--- src/rtl/ahbslv_wbmas_bridge.sv ---
// AHB-Lite slave to classic Wishbone master bridge: one single Wishbone cycle per AHB beat.
// Optional WB_WAIT timeout is enabled by defining AHBSLV_WBMAS_TIMEOUT_EN.
module ahbslv_wbmas_bridge #(
  parameter int unsigned AWIDTH = 32,
  parameter int unsigned DWIDTH = 32
) (
  input  logic              hclk,
  input  logic              hresetn,
  // AHB slave side
  input  logic              hsel,
  input  logic [AWIDTH-1:0] haddr,
  input  logic [1:0]        htrans,
  input  logic              hwrite,
  input  logic [2:0]        hsize,
  input  logic [2:0]        hburst,
  input  logic [DWIDTH-1:0] hwdata,
  input  logic              hready,
  output logic              hready_out,
  output logic [1:0]        hresp,
  output logic [DWIDTH-1:0] hrdata,
  // Wishbone master side
  output logic [AWIDTH-1:0] adr_o,
  output logic [DWIDTH-1:0] dat_o,
  output logic [3:0]        sel_o,
  output logic              we_o,
  output logic              cyc_o,
  output logic              stb_o,
  input  logic [DWIDTH-1:0] dat_i,
  input  logic              ack_i,
  input  logic              err_i
);

  localparam logic [1:0] RespOkay  = 2'b00;
  localparam logic [1:0] RespError = 2'b01;

  typedef enum logic [2:0] {
    StIdle,
    StWdata,
    StWbWait,
    StDone,
    StErr1,
    StErr2
  } state_e;

  state_e              state_q, state_d;
  logic [AWIDTH-1:0]   adr_q, adr_d;
  logic [DWIDTH-1:0]   dat_q, dat_d;
  logic [DWIDTH-1:0]   hrdata_q, hrdata_d;
  logic [3:0]          sel_q, sel_d;
  logic                we_q, we_d;
  logic                cyc_q, cyc_d;
  logic                accept;

`ifdef AHBSLV_WBMAS_TIMEOUT_EN
  // Fires on the edge that would bring the count to 255, i.e. after 255 WB_WAIT cycles.
  localparam logic [7:0] TmoLast = 8'd254;
  logic [7:0] tmo_q, tmo_d;
`endif

  // hburst is ignored: every beat becomes its own Wishbone cycle.
  logic unused_inputs;
  assign unused_inputs = ^{hburst, htrans[0]};

  assign accept = hsel & hready & htrans[1];

  function automatic logic [3:0] sel_decode(input logic [2:0] size, input logic [1:0] lsb);
    logic [3:0] sel;
    case (size)
      3'b000:  sel = 4'b0001 << lsb;
      3'b001:  sel = lsb[1] ? 4'b1100 : 4'b0011;
      default: sel = 4'b1111;
    endcase
    return sel;
  endfunction

  always_comb begin
    state_d    = state_q;
    adr_d      = adr_q;
    dat_d      = dat_q;
    hrdata_d   = hrdata_q;
    sel_d      = sel_q;
    we_d       = we_q;
    cyc_d      = cyc_q;
    hready_out = 1'b1;
    hresp      = RespOkay;
`ifdef AHBSLV_WBMAS_TIMEOUT_EN
    tmo_d      = tmo_q;
`endif

    case (state_q)
      StIdle, StDone, StErr2: begin
        if (state_q == StErr2) begin
          hresp = RespError;
        end
        if (accept) begin
          adr_d = haddr;
          sel_d = sel_decode(hsize, haddr[1:0]);
          if (hwrite) begin
            state_d = StWdata;
          end else begin
            state_d = StWbWait;
            cyc_d   = 1'b1;
            we_d    = 1'b0;
`ifdef AHBSLV_WBMAS_TIMEOUT_EN
            tmo_d   = '0;
`endif
          end
        end else begin
          state_d = StIdle;
        end
      end

      StWdata: begin
        hready_out = 1'b0;
        dat_d      = hwdata;
        cyc_d      = 1'b1;
        we_d       = 1'b1;
        state_d    = StWbWait;
`ifdef AHBSLV_WBMAS_TIMEOUT_EN
        tmo_d      = '0;
`endif
      end

      StWbWait: begin
        hready_out = 1'b0;
`ifdef AHBSLV_WBMAS_TIMEOUT_EN
        tmo_d      = tmo_q + 8'd1;
`endif
        // err_i takes priority over a simultaneous ack_i.
        if (err_i) begin
          cyc_d   = 1'b0;
          we_d    = 1'b0;
          state_d = StErr1;
        end else if (ack_i) begin
          cyc_d   = 1'b0;
          we_d    = 1'b0;
          if (!we_q) begin
            hrdata_d = dat_i;
          end
          state_d = StDone;
        end
`ifdef AHBSLV_WBMAS_TIMEOUT_EN
        else if (tmo_q == TmoLast) begin
          cyc_d   = 1'b0;
          we_d    = 1'b0;
          state_d = StErr1;
        end
`endif
      end

      StErr1: begin
        hready_out = 1'b0;
        hresp      = RespError;
        state_d    = StErr2;
      end

      default: begin
        state_d = StIdle;
      end
    endcase
  end

  always_ff @(posedge hclk or negedge hresetn) begin
    if (!hresetn) begin
      state_q  <= StIdle;
      adr_q    <= '0;
      dat_q    <= '0;
      hrdata_q <= '0;
      sel_q    <= '0;
      we_q     <= 1'b0;
      cyc_q    <= 1'b0;
    end else begin
      state_q  <= state_d;
      adr_q    <= adr_d;
      dat_q    <= dat_d;
      hrdata_q <= hrdata_d;
      sel_q    <= sel_d;
      we_q     <= we_d;
      cyc_q    <= cyc_d;
    end
  end

`ifdef AHBSLV_WBMAS_TIMEOUT_EN
  always_ff @(posedge hclk or negedge hresetn) begin
    if (!hresetn) begin
      tmo_q <= '0;
    end else begin
      tmo_q <= tmo_d;
    end
  end
`endif

  assign adr_o  = adr_q;
  assign dat_o  = dat_q;
  assign sel_o  = sel_q;
  assign we_o   = we_q;
  assign cyc_o  = cyc_q;
  assign stb_o  = cyc_q;
  assign hrdata = hrdata_q;

endmodule

--- config.mk ---
export PLATFORM = ihp-sg13g2
export DESIGN_NAME = ahbslv_wbmas_bridge
export DESIGN_NICKNAME = d
export VERILOG_FILES = /design/src/rtl/ahbslv_wbmas_bridge.sv
export SDC_FILE = /design/constraint.sdc
export NUM_CORES = 1
export LEC_CHECK = 0
export BUFFER_PORTS_ARGS = -buffer_cell sg13g2_buf_2
export CORE_MARGIN = 20
export CORE_UTILIZATION = 35
export CTS_CLUSTER_SIZE = 8
export DETAILED_ROUTE_END_ITERATION = 10
export SYNTH_ARGS = -nofsm -noshare
export SYNTH_HDL_FRONTEND = slang
export SYNTH_SLANG_ARGS = --single-unit
export TNS_END_PERCENT = 100
--- constraint.sdc ---
create_clock -name hclk -period 2.6 [get_ports hclk]
set_clock_uncertainty 0.05 [all_clocks]
set_input_delay 0.13 -clock hclk [delete_from_list [all_inputs] [get_ports hclk]]
set_output_delay 0.13 -clock hclk [all_outputs]
set_load 0.005 [all_outputs]
After elaboration in Yosys (flattened, before gate mapping) --
Index checks and enable logic that the tools add are counted.
Word-level totals: flip-flop bits (word level) 105, word-level logic and storage cells 47, output and inout bits 106, input port bits 111
Cells by class: reduce and logical (&&, ||, !) cells 8, muxes and demuxes 18, bitwise gates (word level) 4, equality and inequality tests 9, shift-type cells 1
Operators with widths (number):
- case mux 3 bit (4 select lines) | 1
- two-way mux 3 bit | 3
- two-way mux 1 bit | 8
- case mux 4 bit (2 select lines) | 1
- AND reduction 4 bit | 2
- == test 3 x 1 -> 1 bit (second input constant) | 2
- == test 3 x 2 -> 1 bit (second input constant) | 2
- == test 3 bit (second input constant) | 2
- zero test 3 bit | 2
- case mux 1 bit (3 select lines) | 2
- OR reduction 3 bit | 2
- two-way mux 4 bit | 1
- inequality test 2 bit (second input constant) | 2
- left shift 1 x 2 -> 4 bit (first input constant) | 1
- inequality test 3 bit (second input constant) | 1
- nonzero test 3 bit | 1
- AND 1 bit | 2
- two-way mux 2 bit | 1
- NOT 1 bit | 2
- case mux 1 bit (2 select lines) | 1
- AND reduction 2 bit | 1

Logic depth before layout (Yosys ltp) --
Gate-level depths: netlist (run 1).
depth after elaboration 4, depth in mapped cells 7, mapped depth without buffers 4

Least setup slack after synthesis (run 1) --
Ideal clock, no wire load.
path kind register to register, start register state_q[0], end register adr_q[10] (netlist: adr_o[10]), library setup time 0.122 ns, required time 2.428 ns, period minus slack after synthesis 1.066 ns, arrival 0.895 ns, slack 1.534 ns, cell stages (with the launch flop) 8, cells stage by stage dfrbpq_1 > buf_8 > xor2_1 > mux2_1 > nor2_2 > buf_8 > buf_16 > mux2_1
Between the ends: longest elaborated chain between the ends 3, elaborated cells between the ends (all ways) 5
Ends and longest elaborated chain:
- from (decl) | line 45 | state_e state_q, state_d;
- from (signal assigned) | line 165 | state_q <= StIdle;
- from (signal assigned) | line 173 | state_q <= state_d;
- == test 3 bit, or another cell as far along | line 90 | case (state_q)
- OR reduction 3 bit (*) | line 90
- AND reduction 2 bit (no line) (*)
- to (signal assigned) | line 174 | adr_q <= adr_d;
- to (decl) | line 46 | logic [AWIDTH-1:0] adr_q, adr_d;
Mark *: on every way between the ends. The rest lies on a longest branch, timed or not. A chain may end at the register's enable or synchronous reset.

Worst setup path after layout (run 1) --
start register state_q[0], end register adr_q[21] (netlist: adr_o[21])
Same word-level chain as after synthesis.

==> impl_summary.log, run 1 <==
[metrics] run status: finished with violations
[metrics] failing checks: max-fanout violations
[metrics] initial cell density of the core: 0.361
[metrics] clock sinks: 105
[metrics] total of buffers placed on input and output ports: 211
[metrics] post-synthesis cell type count: 24
[metrics] pin count of the biggest net entering global routing: 17
[metrics] Seq/Total Area, Yosys: 0.674
[metrics] Initial DRT Pass Iterations: 4
[metrics] routed wire length per instance: about 31 um
[metrics] cell types with the largest area share after synthesis: sg13g2_dfrbpq_1 (67%), sg13g2_mux2_1 (24%), sg13g2_buf_16 (1.8%)
[metrics] most frequent cell after synthesis: sg13g2_dfrbpq_1
[metrics] Sw Pwr: 1250 uW
[metrics] Min-Delay Path Class: in2async
[metrics] Req. time, crit path: 2.72 ns
[metrics] fraction of final layout cells with drive strength greater than 1: 0.384
[metrics] max-fanout violation count: 1
[metrics] max-cap check violation count: 0
[metrics] critical path startpoint category: register
[metrics] sequential cell fraction of total power: 0.549
[metrics] number of placement rows: 38
[metrics] Yosys reg bits: approximately 110
[metrics] top cell type's share of synthesized area: 0.674
[metrics] final estimated routing congestion in global placement: between 0.6 and 0.7
[metrics] cell count after synthesis: 257
[metrics] TritonCTS buffer count: 17
[metrics] fin nets: 712
[metrics] critical-path cell with the highest stage delay: sg13g2_buf_1
[metrics] setup violation total in the final timing report: 0
[metrics] quantity of gates resized following cts: 0
[metrics] Fill cells: 1018
[metrics] Well Taps: 0
[metrics] most used cell, CP: sg13g2_buf_1
[metrics] buffer depth of the longest clock path: 2
[metrics] Core Util, Final: 0.560
[metrics] critical path class: reg2reg
[metrics] master cell of the clock root buffer: sg13g2_buf_8
[metrics] Synth Flop Type: sg13g2_dfrbpq_1
[metrics] clock tree from TritonCTS: done
[metrics] worst slew margin relative to its limit: 0.879
[metrics] Fin Setup TNS: 0 ns
[metrics] post-route setup slack: 0.949 ns
[metrics] cell-internal power: 5190 uW
[metrics] HPWL after detailed placement: ~14000 um
[metrics] number of I/O pins: 217
[metrics] overall die height: 188 um
[metrics] post-place setup slack: 0.938 ns
[metrics] highest ir drop seen on vdd: 4160 uV
[metrics] global-route wire length before repair: 27400 um
[metrics] cell type with the highest aggregate area in the netlist: sg13g2_dfrbpq_1
[metrics] cell area after placement: 0.00946 mm2
[metrics] clock latency on the worst-skew pair: 0.29 ns
[metrics] CP peak stage delay: 0.26 ns
[metrics] share of total power consumed by net switching: 0.194
[metrics] Synth top cells by count: sg13g2_dfrbpq_1 (105), sg13g2_mux2_1 (101), sg13g2_o21ai_1 (6)
[metrics] drt first-iter violations: 70
[metrics] Total Wirelength: 18700 um
[metrics] syn avg cell area: just under 30 um2
[metrics] family with the most delay on the worst path: buffers and inverters
[metrics] clock network power share: 0.216
[metrics] vias in the first global route: 3568
[metrics] ordered list of cells on the worst path: buf_1, xor2_1, mux2_1, nor2_2, buf_1, buf_1, mux2_1
[metrics] core region area: 0.0212 mm2
[metrics] width of the die: 188 um
[metrics] share of the clock period used by the worst path: 0.635
[metrics] unrepaired setup endpoints after global routing: false
[metrics] antenna violations before repair: 0
[metrics] Cell Area, Synth: around 0.0076 mm2
[metrics] total number of vias: 3139
[metrics] leakage: around 0.7 uW
[metrics] Synth Net Count: 368
[metrics] CP Capture Type: register
[metrics] Inserted Diodes: 0
[metrics] Vias/cell: 5.18
[metrics] Ys Warns: 1
[metrics] data arrival time of the critical path: 1.77 ns
[metrics] relative contribution of combinational cells to total power: 0.235
[metrics] number of nets with antenna violations after routing: 0
[metrics] Final min period: around 1.7 ns
[metrics] layout overhead on the synthesized area: 55.2%
[metrics] CTS clk-pin slew, worst paths: 0.03 ns
[metrics] Max Fclk: 606 MHz
[metrics] CP max FO: 8
[metrics] number of remaining DRC errors: 0
[metrics] all-layer global routing usage: 0.0705
[metrics] number of buffers and inverters on the critical path: 3
[metrics] Slew Limit Fails: 0
[metrics] sum of overflow across all layers after global routing: 0
[metrics] H-Tree Level Count: 4
[metrics] Final Hold Viols: 0
[metrics] cell area after layout: around 0.012 mm2
[metrics] Die Outline Area: ~0.035 mm2
[metrics] P per Cell Area: 544 mW/mm2
[metrics] Slew @ Worst Pin: just over 0.3 ns
## logic make-up (layout without fill, tap and decap cells)
family / after synthesis / in the layout / synth area share
muxes: 101 / 101 / 0.240
xor gates and xnor gates: 1 / 1 / 0.00190
DFF: 105 / 105 / 0.674
and+or+nand+nor: 22 / 22 / 0.0273
AOI/OAI and AO/OA: 11 / 11 / 0.0140
buffers and inverters: 16 / 365 / 0.0421
other: 1 / 1 / 0.000951
## stage by stage
step / hold WS, ns / instances / power [uW]
2_1_floorplan: 0.177 / 257 / 4170
6_report: 0.0376 / 606 / 6440
5_1_grt: 0.0285 / 606 / 6740
4_1_cts: 0.0224 / 606 / 6510
3_3_place_gp: 0.258 / 484 / 4980
3_5_place_dp: 0.259 / 484 / 5000
## area by class of cell
cell class              count  area, um2  area share
clock inverters             7       38.1     0.00322
clock buffers              17        749      0.0632
repair buffers            339       3740       0.315
tie cells                   1       7.26    0.000612
multi-input cells         135       2160       0.183
inverters                   2       10.9    0.000919
flip-flops and latches    105       5140       0.434
## layout by cell type, fill, tap and decap left out
master / n
sg13g2_o21ai_1: 6
sg13g2_tielo: 1
sg13g2_dfrbpq_1: 105
sg13g2_nand2b_1: 2
sg13g2_inv_1: 9
sg13g2_a21oi_1: 3
sg13g2_buf_1: 27
sg13g2_xor2_1: 1
sg13g2_nand2_1: 1
sg13g2_and2_1: 1
sg13g2_buf_8: 1
sg13g2_mux2_1: 101
sg13g2_a21o_1: 2
sg13g2_nor3_2: 1
sg13g2_buf_2: 214
sg13g2_nor2_1: 5
sg13g2_nor3_1: 2
sg13g2_nand3_1: 1
sg13g2_or3_1: 2
sg13g2_dlygate4sd3_1: 98
sg13g2_nor2_2: 1
sg13g2_nor2b_1: 5
sg13g2_buf_16: 16
sg13g2_nand3b_1: 1
## layer usage
layer / track usage / wire, um / share of wire / vias to the layer above
Metal5: 0 / 0 / 0 / -
Metal2: 0.180 / 10400 / 0.56 / 1432
Metal3: 0.110 / 8190 / 0.44 / 22
Metal4: 0 / 90 / 0.0048 / 0
Metal1: - / - / - / 1685
## state kept, by name, indices dropped and copies added, names as in the netlist
register and cells:
sel_o 4, we_o 1, dat_o 32, state_q 3, hrdata 32, cyc_o 1, adr_o 32
## repair_timing
item | in CTS | in global routing
hold buffers | 98 | 0
setup buffers | 0 | 0
hold endpoints to repair | 98 | 0
## path summary, 6_finish.rpt
| path | startpoint | endpoint | slack, ns | cells after the start |
|---|---|---|---|---|
| max | state_q[0] | adr_o[21] | 0.95 | 7 |
| min | hresetn | adr_o[10] | 0.04 | 1 |
| max reg2reg | state_q[0] | adr_o[21] | 0.95 | 7 |
| min reg2reg | adr_o[29] | adr_o[29] | 0.26 | 1 |
| max in group asynchronous | hresetn | dat_o[11] | 1.72 | 4 |
| min in group hclk | ack_i | state_q[0] | 0.07 | 3 |
## worst register-to-register path, stage by stage (launching register included)
cell and delay, ns:
sg13g2_dfrbpq_1 0.21, sg13g2_buf_1 0.16, sg13g2_xor2_1 0.12, sg13g2_mux2_1 0.15
sg13g2_nor2_2 0.15, sg13g2_buf_1 0.22, sg13g2_buf_1 0.26, sg13g2_mux2_1 0.22
## power by group through the flow
stage	combinational [uW]	sequential [uW]	clock (uW)
2_1_floorplan	646	3520	0
3_3_place_gp	1430	3540	0
3_5_place_dp	1440	3550	0
4_1_cts	1530	3550	1430
5_1_grt	1650	3610	1480
6_report	1510	3540	1390
(Power assumes the default switching activity.)
==> run 2: changes to the inputs <==
Settings changed: PLACE_DENSITY from default to 0.65.
Clock period 2.6 ns to 1.5 ns, I/O delays scaled along.
==> run 2 against run 1 <==
- the run still ends with max-fanout violations unresolved
- design area is 1.1% higher
- critical path type unchanged
- via count hardly changed
- final cell count increased by 1.2%
- non-clock buffer count rose by 7
- sequential cell count unchanged
- setup slack lost 0.72 ns
- power is 74% higher
- critical path depth down 2
==> impl_summary.log, run 2 (synthesis results as in run 1) <==
[metrics] GR Layer Usage Metal4: 0 (unchanged)
[metrics] routed wl Metal3: 8220 um (+0.46%)
[metrics] Final Power: 11200 uW (+74%)
[metrics] HPWL after detailed placement: 13800 um (+1.9%)
[metrics] Slew Limit Fails: 0 (unchanged)
[metrics] P per Cell Area: 938 mW/mm2 (+73%)
[metrics] initial cell density of the core: 0.361 (unchanged)
[metrics] pin count of the biggest net entering global routing: 17 (unchanged)
[metrics] grt peak-use layer: Metal2
[metrics] clock latency on the worst-skew pair: 0.29 ns (about the same)
[metrics] worst slew margin relative to its limit: 0.906 (+0.0274)
[metrics] final estimated routing congestion in global placement: 0.604 (-0.12%)
[metrics] number of placement rows: 38 (unchanged)
[metrics] CP Capture Type: register
[metrics] leakage: 0.701 uW (-1.4%)
[metrics] setup violation total in the final timing report: 0 (unchanged)
[metrics] core region area: 0.0212 mm2 (unchanged)
[metrics] buffer depth of the longest clock path: 2 (unchanged)
[metrics] Total Wirelength: 19100 um (+2.3%)
[metrics] global-route wire length before repair: 28200 um (+2.9%)
[metrics] GRT Metal3 Usage: 0.115 (+0.00435)
[metrics] failing checks: max-fanout violations
[metrics] critical path class: reg2reg
[metrics] layout overhead on the synthesized area: 56.9%
[metrics] Die Outline Area: 0.0352 mm2 (unchanged)
[metrics] antenna violations before repair: 0 (unchanged)
[metrics] TritonCTS buffer count: 17 (unchanged)
[metrics] width of the die: 188 um (unchanged)
[metrics] Final min period: 1.27 ns (-0.380 ns)
[metrics] fin nets: 719 (+0.98%)
[metrics] fraction of final layout cells with drive strength greater than 1: 0.388 (+0.00377)
[metrics] number of remaining DRC errors: 0 (unchanged)
[metrics] data arrival time of the critical path: 1.40 ns (-0.37 ns)
[metrics] number of I/O pins: 217 (unchanged)
[metrics] Fin Setup TNS: 0 ns (unchanged)
[metrics] master cell of the clock root buffer: sg13g2_buf_8
[metrics] Final Hold Viols: 0 (unchanged)
[metrics] Initial DRT Pass Iterations: 4 (unchanged)
[metrics] clock tree from TritonCTS: done
[metrics] unrepaired setup endpoints after global routing: false
[metrics] Req. time, crit path: 1.63 ns (-1.09 ns)
[metrics] most frequent cells in the layout: sg13g2_buf_2 (214), sg13g2_dfrbpq_1 (105), sg13g2_mux2_1 (101), sg13g2_dlygate4sd3_1 (98), sg13g2_buf_1 (29)
[metrics] number of nets with antenna violations after routing: 0 (unchanged)
[metrics] H-Tree Level Count: 4 (unchanged)
[metrics] total of buffers placed on input and output ports: 211 (unchanged)
[metrics] Min-Delay Path Class: in2reg
[metrics] Metal2 capacity usage during global routing: 0.185 (+0.00580)
[metrics] routed wire length per instance: 31.2 um (+1.1%)
[metrics] critical path startpoint category: register
[metrics] CP max FO: 8 (unchanged)
[metrics] max-fanout violation count: 1 (unchanged)
[metrics] Well Taps: 0 (unchanged)
[metrics] share of the clock period used by the worst path: 0.848 (+0.213)
[metrics] total number of vias: 3136 (-0.096%)
[metrics] Max Fclk: 786 MHz (+30%)
[metrics] Metal2 Wirelength: 10900 um (+4.1%)
[metrics] vias in the first global route: 3620 (+1.5%)
[metrics] sum of overflow across all layers after global routing: 0 (unchanged)
[metrics] overall die height: 188 um (unchanged)
[metrics] Vias/cell: 5.12 (-1.2%)
[metrics] run status: finished with violations
[metrics] all-layer global routing usage: 0.0730 (+0.00250)
[metrics] total Metal4 wirelength after detailed routing: 48 um (-47%)
[metrics] quantity of gates resized following cts: 0 (unchanged)
[metrics] drt first-iter violations: 123 (+76%)
[metrics] max-cap check violation count: 0 (unchanged)
[metrics] highest ir drop seen on vdd: 7900 uV (+90%)
[metrics] CTS clk-pin slew, worst paths: 0.03 ns (about the same)
[metrics] Slew @ Worst Pin: 0.235 ns (-0.0686 ns)
[metrics] most common library cell in the layout ignoring fill and taps: sg13g2_buf_2
[metrics] clock sinks: 105 (unchanged)
[metrics] Inserted Diodes: 0 (unchanged)
-- run 2: repair_timing --
action	CTS	global route
hold buffers	98	0
hold endpoints to repair	100	0
setup buffers	0	0
-- run 2: final cells by class --
type                       count  area (um2)
inverter                       2        10.9
multi-input combinational    135        2160
clock buffer                  17         749
clock inverter                 7        38.1
timing repair buffer         346        3870
sequential                   105        5140
fill                        1034        9180
tie                            1        7.26
-- run 2: power by group --
part	switching (uW)	internal (uW)	total, uW
logic	936	1740	2680
registers	477	5670	6150
clock network	804	1610	2410
-- run 2: worst max-delay path, stage by stage (launching register included) --
cell	delay, ns
sg13g2_dfrbpq_1	0.21
sg13g2_xor2_1	0.12
sg13g2_mux2_1	0.15
sg13g2_nor2_2	0.16
sg13g2_buf_1	0.25
sg13g2_mux2_1	0.21
-- run 2: routing by layer --
metal | vias up | share of wire
Metal3 | 11 | 0.43
Metal5 | - | 0
Metal4 | 0 | 0.0025
Metal2 | 1421 | 0.57
Metal1 | 1704 | -
-- run 2: final timing paths --
path / start / cells after the start / to / slack (ns)
setup reg to reg: state_q[1] / 5 / sel_o[3] / 0.23
hold / removal: ack_i / 3 / state_q[0] / 0.02
hold reg to reg: state_q[0] / 1 / state_q[2] / 0.26
min in group asynchronous: hresetn / 2 / hrdata[17] / 0.07
setup / recovery: state_q[1] / 5 / sel_o[3] / 0.23
max in group asynchronous: hresetn / 3 / adr_o[27] / 0.90
-- run 2: through the flow --
step | cell area, um2 | hold slack [ns] | utilization | setup slack [ns] | instances
3_3_place_gp | 9590 | 0.213 | 0.453 | 0.242 | 491
3_5_place_dp | 9590 | 0.214 | 0.453 | 0.183 | 491
2_1_floorplan | 7640 | 0.122 | - | 0.434 | 257
6_report | 12000 | 0.0219 | 0.566 | 0.228 | 613
4_1_cts | 12000 | 0.0106 | 0.566 | 0.180 | 613
5_1_grt | 12000 | 0.0173 | 0.566 | 0.0672 | 613
